### src/rtl/mem_mode_ctrl.sv
// rtl/mem_mode_ctrl.sv - switch-driven ROM/RAM read/write/increment sequencer for the 7-seg display
// Optional INC_SAT_EN: increment saturates at all-ones instead of wrapping.
module mem_mode_ctrl #(
  parameter int AW = 10,
  parameter int DW = 4
) (
  input  logic          clk,
  input  logic          rst,
  input  logic [1:0]    mode,
  input  logic [AW-1:0] addr,
  input  logic [DW-1:0] din,
  output logic [AW-1:0] rom_addr,
  input  logic [DW-1:0] rom_dout,
  output logic [AW-1:0] ram_addr,
  output logic          ram_we,
  output logic [DW-1:0] ram_din,
  input  logic [DW-1:0] ram_dout,
  output logic [15:0]   disp_word,
  output logic          busy,
  output logic          done
);

  typedef enum logic [2:0] {
    IDLE    = 3'd0,
    RD_WAIT = 3'd1,
    RD_CAP  = 3'd2,
    WR      = 3'd3,
    INC_WR  = 3'd4,
    DONE    = 3'd5
  } state_t;

`ifdef INC_SAT_EN
  localparam bit SAT_EN = 1'b1;
`else
  localparam bit SAT_EN = 1'b0;
`endif

  state_t        state, state_nxt;
  logic [1:0]    mode_l;
  logic [AW-1:0] addr_l;
  logic [DW-1:0] din_l;
  logic [DW-1:0] a_q, b_q;
  logic          inc_done;
  logic          we_nxt;
  logic [DW-1:0] din_nxt;
  logic          new_cmd;
  logic          skip_cap, skip_inc;

  // Only a change of the full switch setting starts a command, so a held setting runs once.
  assign new_cmd  = (state == IDLE) && ({mode, addr, din} != {mode_l, addr_l, din_l});
  assign skip_cap = SAT_EN && (&ram_dout);
  assign skip_inc = SAT_EN && (&b_q);

  assign busy      = (state != IDLE);
  assign done      = (state == DONE);
  assign disp_word = {2'b00, mode_l, addr_l[3:0], a_q, b_q};

  always_comb begin
    state_nxt = state;
    we_nxt    = 1'b0;
    din_nxt   = ram_din;
    case (state)
      IDLE: begin
        if (new_cmd) begin
          case (mode)
            2'b00:   state_nxt = DONE;
            2'b10: begin
              state_nxt = WR;
              we_nxt    = 1'b1;
              din_nxt   = din;
            end
            default: state_nxt = RD_WAIT;
          endcase
        end
      end
      WR:      state_nxt = RD_WAIT;
      RD_WAIT: state_nxt = RD_CAP;
      RD_CAP: begin
        if (mode_l == 2'b11 && !inc_done) begin
          // The write pulse is registered, so it is launched here and is high during INC_WR.
          state_nxt = INC_WR;
          we_nxt    = !skip_cap;
          din_nxt   = DW'(ram_dout + 1'b1);
        end else begin
          state_nxt = DONE;
        end
      end
      INC_WR:  state_nxt = skip_inc ? DONE : RD_WAIT;
      DONE:    state_nxt = IDLE;
      default: state_nxt = IDLE;
    endcase
  end

  always_ff @(posedge clk) begin
    if (rst) begin
      state    <= IDLE;
      mode_l   <= '0;
      addr_l   <= '0;
      din_l    <= '0;
      a_q      <= '0;
      b_q      <= '0;
      inc_done <= 1'b0;
      rom_addr <= '0;
      ram_addr <= '0;
      ram_we   <= 1'b0;
      ram_din  <= '0;
    end else begin
      state   <= state_nxt;
      ram_we  <= we_nxt;
      ram_din <= din_nxt;
      if (new_cmd) begin
        mode_l   <= mode;
        addr_l   <= addr;
        din_l    <= din;
        rom_addr <= addr;
        ram_addr <= addr;
        inc_done <= 1'b0;
      end
      if (new_cmd && mode == 2'b00) begin
        a_q <= '0;
        b_q <= '0;
      end else if (state == RD_CAP) begin
        a_q <= rom_dout;
        b_q <= ram_dout;
      end
      if (state == INC_WR) inc_done <= 1'b1;
    end
  end

endmodule

### config.mk
export PLATFORM = ihp-sg13g2
export DESIGN_NAME = mem_mode_ctrl
export DESIGN_NICKNAME = d
export VERILOG_FILES = /design/src/rtl/mem_mode_ctrl.sv
export SDC_FILE = /design/constraint.sdc
export NUM_CORES = 1
export LEC_CHECK = 0
export BUFFER_PORTS_ARGS = -buffer_cell sg13g2_buf_4
export CAP_MARGIN = 20
export CORE_MARGIN = 20
export CORE_UTILIZATION = 52
export DETAILED_ROUTE_END_ITERATION = 10
export HOLD_SLACK_MARGIN = 0.03
export PLACE_DENSITY = 0.82
export SLEW_MARGIN = 15
export SYNTH_ARGS = -nofsm -noshare
export SYNTH_HDL_FRONTEND = slang
export SYNTH_SLANG_ARGS = --single-unit
### constraint.sdc
create_clock -name clk -period 1.9 [get_ports clk]
set_input_delay 0.57 -clock clk [delete_from_list [all_inputs] [get_ports clk]]
set_output_delay 0.57 -clock clk [all_outputs]
set_load 0.03 [all_outputs]
==> results of run 1 <==
## metrics by stage
| step | instances | area (µm²) | hold slack (ns) |
|---|---|---|---|
| 2_1_floorplan | 245 | 3654 | 0.2815 |
| 3_3_place_gp | 299 | 4491 | 0.3066 |
| 3_5_place_dp | 299 | 4491 | 0.3136 |
| 4_1_cts | 315 | 4659 | 0.3244 |
| 5_1_grt | 315 | 4659 | 0.3523 |
| 6_report | 315 | 4659 | 0.3268 |
## metal layers
metal   GRT usage  up-vias  wire [µm]
Metal1          -      911          -
Metal2     0.2014      760       4306
Metal3     0.1061       32       3092
Metal4          0        0        181
Metal5          0        -          0
## critical path, delay by kind of cell (launching register included)
kind,cells,cell delay (ns)
buffers and inverters,2,0.30
and+or+nand+nor,1,0.25
DFF,1,0.27
## sequential cells by signal, summed over array words and instances, names as in the netlist
name / count
state: 3
din_l: 4
a_q: 4
ram_din: 4
ram_we: 1
b_q: 4
addr_l: 10
mode_l: 2
inc_done: 1
## layout make-up
type / count / area, µm²
flip-flops and latches: 33 / 1617
multi-input cells: 144 / 1515
fillers: 293 / 1437
repair buffers: 83 / 1081
tie cells: 35 / 254.0
clock buffers: 9 / 130.6
clock inverters: 7 / 38.10
inverters: 4 / 23.59
## power by group through the flow
stage	combinational (mW)	clock, mW	sequential (mW)
final	0.404	0.359	1.06
after global routing	0.435	0.399	1.07
after CTS	0.405	0.367	1.06
after detailed placement	0.403	0	1.07
after global placement	0.397	0	1.07
after floorplan	0.202	0	1.10
## cell usage after synthesis
cell	number
sg13g2_inv_2	1
sg13g2_o21ai_1	25
sg13g2_buf_4	2
sg13g2_nand3_1	17
sg13g2_tielo	1
sg13g2_nor3_2	1
sg13g2_buf_2	2
sg13g2_a22oi_1	1
sg13g2_or3_1	2
sg13g2_tiehi	1
sg13g2_a21oi_1	24
sg13g2_nor2_1	7
sg13g2_and4_1	1
sg13g2_xnor2_1	2
sg13g2_nor3_1	13
sg13g2_or2_1	1
sg13g2_nand3b_1	1
sg13g2_buf_8	1
sg13g2_nor4_2	5
sg13g2_and3_1	1
sg13g2_nand2b_1	10
sg13g2_inv_1	3
sg13g2_nor2b_1	4
sg13g2_xor2_1	17
sg13g2_nand4_1	1
sg13g2_buf_1	24
sg13g2_nand2_1	7
sg13g2_dfrbpq_1	33
sg13g2_mux2_1	4
## cells by family (layout without fill, tap and decap cells)
family / after synthesis / in the layout / share of synthesized area
AOI/OAI and AO/OA: 50 / 50 / 0.1334
other: 2 / 35 / 0.004251
DFF: 33 / 33 / 0.4734
and+or+nand+nor: 71 / 71 / 0.2083
xor gates and xnor gates: 19 / 19 / 0.08077
buffers and inverters: 33 / 103 / 0.07864
muxes: 4 / 4 / 0.02125
## worst max-delay path by stage
stage	from	end	slack [ns]	cells past startpoint
3_5_place_dp	mode[0]	ram_din[2]	0.17	6
4_1_cts	state[1]	busy	0.30	3
2_1_floorplan	mode[0]	ram_din[0]	0.38	7
6_report	state[1]	busy	0.29	3
5_1_grt	state[1]	busy	0.22	3
3_3_place_gp	mode[0]	state[0]	0.17	8
==> metrics.txt, run 1 <==
outcome completed; final worst setup slack 0.2893 ns; Area growth syn-to-layout 36.45%; Boundary Pins 69; last weighted congestion value of the routability-driven placer 0.5206; Leak 120.0 nW; clock tree buffer depth 2; # setup viols final 0; Worst Hold Depth 2; first-pass detailed-route iteration total 4; largest driver fanout on the critical path 8; sum of overflow across all layers after global routing 0; setup slack of the worst register-to-register path 0.55 ns; most frequent cells in the layout sg13g2_buf_4 (75), sg13g2_dfrbpq_1 (33), sg13g2_tiehi (33); final total power 1.824 mW; Die Footprint 14650 µm²; cell type with the largest total area after synthesis sg13g2_dfrbpq_1; critical path's slowest cell sg13g2_dfrbpq_1; capturing element type of the critical path output port; Post-CTS Resized 0; series of cell instances along the critical path nor3_2, inv_2, buf_4; total count of max-transition violations in the final report 0; post-synthesis register bit count 33; count of hold buffers inserted by post-cts repair 0; row cnt 20; max-fanout violation count 0; total of warnings raised by yosys 1; TritonCTS clock tree done; top post-synthesis cells by area sg13g2_dfrbpq_1 (47%), sg13g2_xor2_1 (7.2%), sg13g2_o21ai_1 (6.6%); depth of the most critical reg-to-reg path 6; number of post-CTS setup repair buffers 0; Die X-Extent 121.0 µm; Int Power 1.380 mW; tap cells 0; TritonCTS buffer count 9; synth unique cells 29; startpoint-to-endpoint class of the critical path reg2out; Setup Skew 0.006406 ns; worst min path class reg2reg; detailed-route vias per instance 5.406; Hold Vio Cnt, Final 0; clock transition time at the flip-flop clock pins of the worst setup and hold paths 0.04 ns; stage delay of the slowest cell on the critical path 0.27 ns; power spent charging and discharging nets 444.4 µW; Placeable Area 6096 µm²; Port Buf Inserts 66; largest net degree at the start of global routing 9; Post-Synthesis Cell Area 3415 µm²; DP Wirelength 6109 µm; number of antenna violations at the first check in global routing 0; pwr/cell area 391.5 nW/µm²; # Max-Cap Violations 0; number of sinks on the clock net 33; most frequent standard cell in the layout excluding fill and tap cells sg13g2_buf_4; wirelength, routed 7580 µm; Worst Tran Pin Value 0.3499 ns; portion of the clock cycle consumed by the worst path in the final layout 0.8478; Skew-Pair Late Insertion Delay 0.22 ns; CTS H-tree lvls 3; net count of the finished layout 336; data required time at the worst endpoint 1.33 ns; clock network fraction of design power 0.197; number of remaining DRC errors 0; max_slew headroom 0.8605; RSZ-0062 raised after global routing false; VDD IR max 7.118 mV; DR WL/cell 24.06 µm; remaining number of nets flagged by the antenna check after routing 0; Setup Slack @ Placement 0.1703 ns; total negative slack 0 ns; final worst path period need 1.611 ns; synthesized instance count 212; share of synthesized area occupied by flip-flops and latches 0.4734; area share of the largest cell type after synthesis 0.4734; starting density of the core 0.5601; count of inserted antenna diode cells 0; Worst Hold Launch din_l[3]; end point of the worst hold path din_l[3]; Max Freq 620.8 MHz; utilization after layout 0.7643; share of post-route cells with drive strength above 1 0.2603; total global-route track usage 0.07385; floorplan die height 121.0 µm; fraction of power consumed by combinational cells 0.221; clock tree root driver cell sg13g2_buf_4; Switching Fraction 0.2437; DRC marker count from the first detailed-route iteration 42; via count of the first global-routing pass 1780; data arrival time of the worst path 1.04 ns; vias after detailed routing 1703; Worst R2R Start addr_l[2]; sequential fraction of design power 0.582; average cell area after synthesis 16.11 µm²; global-route wire length before repair 11670 µm; category of the worst setup path launch point flip-flop; reg2reg end din_l[1]
Note: power is estimated with default switching activity, not from simulation.
==> inputs of run 2 (changes only) <==
- CORE_UTILIZATION: 52 -> 47
- PLACE_DENSITY: 0.82 -> 0.78
- clock period: 1.9 -> 1.4 ns (I/O delays scaled with it)
==> run 2 against run 1 <==
  * Hold slack lost 0.0078 ns
  * Count of clock-buffer cells in the layout is the same
  * Register-to-register slack lost 0.40 ns
  * Clock skew is essentially flat
  * Worst setup slack lost 0.21 ns
  * Global-route usage shrank 0.36 points
  * Total power grew 37%
  * Sequential share of layout area shrank 0.87 points
  * Critical path depth is the same
  * Critical path type unchanged
  * Largest cell class unchanged
==> metrics.txt, run 2 (same netlist as run 1, synthesis figures left out) <==
power spent charging and discharging nets 611.0 µW; TritonCTS clock tree done; sequential fraction of design power 0.577; Die X-Extent 125.2 µm; Int Power 1.883 mW; clock tree buffer depth 2; Skew-Pair Late Insertion Delay 0.23 ns; first-pass detailed-route iteration total 4; # setup viols final 0; max-fanout violation count 0; total count of max-transition violations in the final report 0; largest net degree at the start of global routing 9; Area growth syn-to-layout 39.96%; startpoint-to-endpoint class of the critical path reg2out; DP Wirelength 6314 µm; CTS H-tree lvls 3; sum of overflow across all layers after global routing 0; outcome completed; total global-route track usage 0.07027; wirelength, routed 7705 µm; number of fillers in the final layout 316; portion of the clock cycle consumed by the worst path in the final layout 0.9399; detailed-route vias per instance 5.256; most frequent cells in the layout sg13g2_buf_4 (75), sg13g2_dfrbpq_1 (33), sg13g2_tiehi (33); Switching Fraction 0.2449; final worst setup slack 0.08413 ns; Post-CTS Resized 0; TritonCTS buffer count 9; starting density of the core 0.5063; tap cells 0; largest driver fanout on the critical path 7; DRC marker count from the first detailed-route iteration 107; count of inserted antenna diode cells 0; most frequent standard cell in the layout excluding fill and tap cells sg13g2_buf_4; # Max-Cap Violations 0; number of sinks on the clock net 33; register bank with the most flops addr_l; DR WL/cell 23.49 µm; clock network fraction of design power 0.198; floorplan die height 125.2 µm; data arrival time of the worst path 0.90 ns; worst min path class reg2reg; Port Buf Inserts 66; row cnt 21; remaining number of nets flagged by the antenna check after routing 0; Setup Skew 0.006313 ns; setup slack of the worst register-to-register path 0.15 ns; depth of the most critical reg-to-reg path 7; area post-placement 4610 µm²; Max Freq 760.0 MHz; net count of the finished layout 349; vias after detailed routing 1724; Setup Slack @ Placement -0.1096 ns; Leak 158.1 nW; Hold Vio Cnt, Final 0; count of hold buffers inserted by post-cts repair 0; category of the worst setup path launch point flip-flop; RSZ-0062 raised after global routing false; data required time at the worst endpoint 0.98 ns; clock tree root driver cell sg13g2_buf_4; reg2reg end state[0]; last weighted congestion value of the routability-driven placer 0.5150; VDD IR max 7.241 mV; final worst path period need 1.316 ns; max_slew headroom 0.9208; beginning of the critical path state[2]; number of antenna violations at the first check in global routing 0; share of post-route cells with drive strength above 1 0.2683; global-route wire length before repair 11920 µm; critical path endpoint busy; Worst R2R Start mode_l[0]; max FFs per register 10; Boundary Pins 69; fraction of power consumed by combinational cells 0.225; pwr/cell area 522.0 nW/µm²; number of remaining DRC errors 0; Worst Tran Pin Value 0.1985 ns; number of post-CTS setup repair buffers 0; capturing element type of the critical path output port; via count of the first global-routing pass 1801; Die Footprint 15680 µm²; clock transition time at the flip-flop clock pins of the worst setup and hold paths 0.04 ns; Finished Cell Area 4779 µm²; Placeable Area 6744 µm²
## run 2: area by class of cell
type | count | area (µm²) | area share
Inverter | 4 | 23.59 | 0.004935
Clock buffer | 9 | 130.6 | 0.02733
Multi-Input combinational cell | 144 | 1515 | 0.3170
Sequential cell | 33 | 1617 | 0.3383
Tie cell | 35 | 254.0 | 0.05315
Clock inverter | 7 | 38.10 | 0.007973
Timing Repair Buffer | 96 | 1201 | 0.2513
## run 2: worst min path at each step
stage / from / end / slack [ns] / depth (start not counted)
finish: inc_done / inc_done / 0.32 / 2
global placement: din_l[0] / din_l[0] / 0.30 / 2
global route: din_l[2] / din_l[2] / 0.34 / 2
detailed placement: inc_done / inc_done / 0.30 / 2
floorplan: inc_done / inc_done / 0.28 / 2
CTS: din_l[0] / din_l[0] / 0.32 / 2
## run 2: worst max-delay path, cell delays in order, from the launching register on
cell and delay [ns]:
sg13g2_dfrbpq_1 0.24, sg13g2_nor3_2 0.20, sg13g2_inv_2 0.12, sg13g2_buf_4 0.12
## run 2: through the flow
stage	cells	util	setup TNS, ns	hold WS (ns)	total power, mW
CTS	328	0.7086	0	0.3205	2.512
detailed placement	312	0.6836	-2.548	0.3039	2.017
floorplan	245	-	0	0.2815	1.769
global placement	312	0.6836	-1.698	0.3023	2.006
global route	328	0.7086	0	0.3432	2.607
finish	328	0.7086	0	0.3190	2.495
## run 2: power groups by stage
stage | clock [mW] | sequential (mW) | combinational [mW]
3_3_place_gp | 0 | 1.45 | 0.556
5_1_grt | 0.554 | 1.44 | 0.608
2_1_floorplan | 0 | 1.50 | 0.274
6_report | 0.494 | 1.44 | 0.563
4_1_cts | 0.507 | 1.44 | 0.567
3_5_place_dp | 0 | 1.45 | 0.564
## run 2: routing by layer
metal	global-route usage	up-vias	routed length [µm]
Metal4	0.002700	0	230
Metal2	0.1953	744	4421
Metal3	0.09617	46	3054
Metal1	-	934	-
Metal5	0	-	0
==> inputs of run 3 (changes only) <==
- ABC_AREA: unset -> 1
==> run 3 against run 2 <==
  * Flip-flop and latch count did not move
  * Count of clock-buffer cells in the layout did not move
  * Hold slack got worse by 0.019 ns
  * Global-route usage fell by 0.40 points
  * Highest routed layer unchanged
==> metrics.txt, run 3 <==
tap cells 0; floorplan die height 125.1 µm; library cell with the highest instance count after synthesis sg13g2_nor2_1; capturing element type of the critical path output port; TritonCTS buffer count 9; portion of the clock cycle consumed by the worst path in the final layout 0.8551; # Max-Cap Violations 0; starting density of the core 0.5050; Int Power 1.993 mW; total global-route track usage 0.06625; most frequent standard cell in the layout excluding fill and tap cells sg13g2_buf_4; worst min path class reg2reg; Finished Cell Area 4723 µm²; Port Buf Inserts 66; power spent charging and discharging nets 705.1 µW; first-pass detailed-route iteration total 4; count of hold buffers inserted by post-cts repair 0; max_slew headroom 0.9193; clock transition time at the flip-flop clock pins of the worst setup and hold paths 0.04 ns; data arrival time of the worst path 0.78 ns; Worst Tran Pin Value 0.2022 ns; post-route insts no fill 344; row cnt 21; Placeable Area 6744 µm²; DP Wirelength 6035 µm; fraction of power consumed by combinational cells 0.266; last weighted congestion value of the routability-driven placer 0.5157; Die X-Extent 125.1 µm; average cell area after synthesis 14.25 µm²; total count of max-transition violations in the final report 0; number of fillers in the final layout 336; data required time at the worst endpoint 0.98 ns; share of post-route cells with drive strength above 1 0.2645; sequential cell area 1617 µm²; wirelength, routed 7184 µm; VDD IR max 3.398 mV; total negative slack 0 ns; clock tree root driver cell sg13g2_buf_4; Synth Flop Type sg13g2_dfrbpq_1; number of post-CTS setup repair buffers 0; net count of the finished layout 365; largest driver fanout on the critical path 5; detailed-route vias per instance 4.985; ranking of synthesized cells by instance count sg13g2_nor2_1 (52), sg13g2_dfrbpq_1 (33), sg13g2_nand2_1 (25); category of the worst setup path launch point flip-flop; Hold Vio Cnt, Final 0; Skew-Pair Late Insertion Delay 0.23 ns; count of inserted antenna diode cells 0; Max Freq 835.4 MHz; max-fanout violation count 0; multi-input gate area in the final layout 1473 µm²; top post-synthesis cells by area sg13g2_dfrbpq_1 (47%), sg13g2_nor2_1 (11%), sg13g2_nand2_1 (5.3%); clock tree buffer depth 2; startpoint-to-endpoint class of the critical path reg2out; number of sinks on the clock net 33; number of antenna violations at the first check in global routing 0; post-placement cell count 328; RSZ-0062 raised after global routing false; pwr/cell area 571.3 nW/µm²; synthesized instance count 239; share of synthesized area occupied by flip-flops and latches 0.4747; Boundary Pins 69; Post-Synthesis Cell Area 3406 µm²; area post-placement 4554 µm²; Leak 158.8 nW; final worst path period need 1.197 ns; Die Footprint 15660 µm²; Switching Fraction 0.2613; remaining number of nets flagged by the antenna check after routing 0; total of warnings raised by yosys 1; Area growth syn-to-layout 38.68%; CTS H-tree lvls 3; DRC marker count from the first detailed-route iteration 51; global-route wire length before repair 11270 µm; synth unique cells 25; Setup Skew 0.005874 ns; most frequent cells in the layout sg13g2_buf_4 (76), sg13g2_nor2_1 (52), sg13g2_dfrbpq_1 (33), sg13g2_tiehi (33), sg13g2_nand2_1 (25); Post-CTS Resized 0; max FFs per register 10; number of remaining DRC errors 0; sum of overflow across all layers after global routing 0; DR WL/cell 20.88 µm; # setup viols final 0; TritonCTS clock tree done; final total power 2.698 mW; sequential fraction of design power 0.551; clock network fraction of design power 0.183; register bank with the most flops addr_l; cell type with the largest total area after synthesis sg13g2_dfrbpq_1; largest net degree at the start of global routing 9; area share of the largest cell type after synthesis 0.4747; outcome completed; post-synthesis register bit count 33; vias after detailed routing 1715; via count of the first global-routing pass 1729
run 3: path summary, 6_finish.rpt:
kind	startpoint	end	slack, ns	cells after the start
max	state[1]	done	0.20	3
min	inc_done	inc_done	0.30	2
max reg2reg	addr_l[3]	addr_l[3]	0.22	10
min reg2reg	inc_done	inc_done	0.30	2
run 3: layout make-up:
| cell class | count | share of cell area |
|---|---|---|
| Clock buffer | 9 | 0.02766 |
| Clock inverter | 7 | 0.008068 |
| Inverter | 16 | 0.02151 |
| Multi-Input combinational cell | 165 | 0.3119 |
| Sequential cell | 33 | 0.3423 |
| Tie cell | 35 | 0.05378 |
| Timing Repair Buffer | 79 | 0.2347 |
run 3: cell families after synthesis:
kind of cell	count (synthesis)	share of synthesized area
other cells	2	0.004262
flops	33	0.4747
compound gates	36	0.09906
simple gates	117	0.2824
buf+inv	39	0.08844
xor+xnor	12	0.05115
run 3: critical path, stage by stage, from the launching register on:
cell and delay (ns):
sg13g2_dfrbpq_1 0.20, sg13g2_inv_1 0.10, sg13g2_and3_1 0.14, sg13g2_buf_4 0.11
run 3: power by group through the flow:
| stage | sequential [mW] | combinational [mW] | clock (mW) |
|---|---|---|---|
| final | 1.49 | 0.718 | 0.493 |
| after global routing | 1.50 | 0.778 | 0.550 |
| after CTS | 1.49 | 0.725 | 0.505 |
| after detailed placement | 1.50 | 0.723 | 0 |
| after global placement | 1.50 | 0.712 | 0 |
| after floorplan | 1.55 | 0.370 | 0 |
run 3: through the flow:
stage	hold WS [ns]	worst slack, ns	util
2_1_floorplan	0.2789	0.1627	-
3_3_place_gp	0.2855	0.02444	0.6753
3_5_place_dp	0.2961	0.006710	0.6753
4_1_cts	0.3065	0.1918	0.7003
5_1_grt	0.3161	0.05229	0.7003
6_report	0.2999	0.2029	0.7003
run 3: layer usage:
layer | wire (µm) | vias to the layer above | track usage | share of wire
Metal3 | 2666 | 47 | 0.08959 | 0.37
Metal5 | 0 | - | 0 | 0
Metal1 | - | 945 | - | -
Metal2 | 4295 | 723 | 0.1875 | 0.60
Metal4 | 221 | 0 | 0.0006001 | 0.031
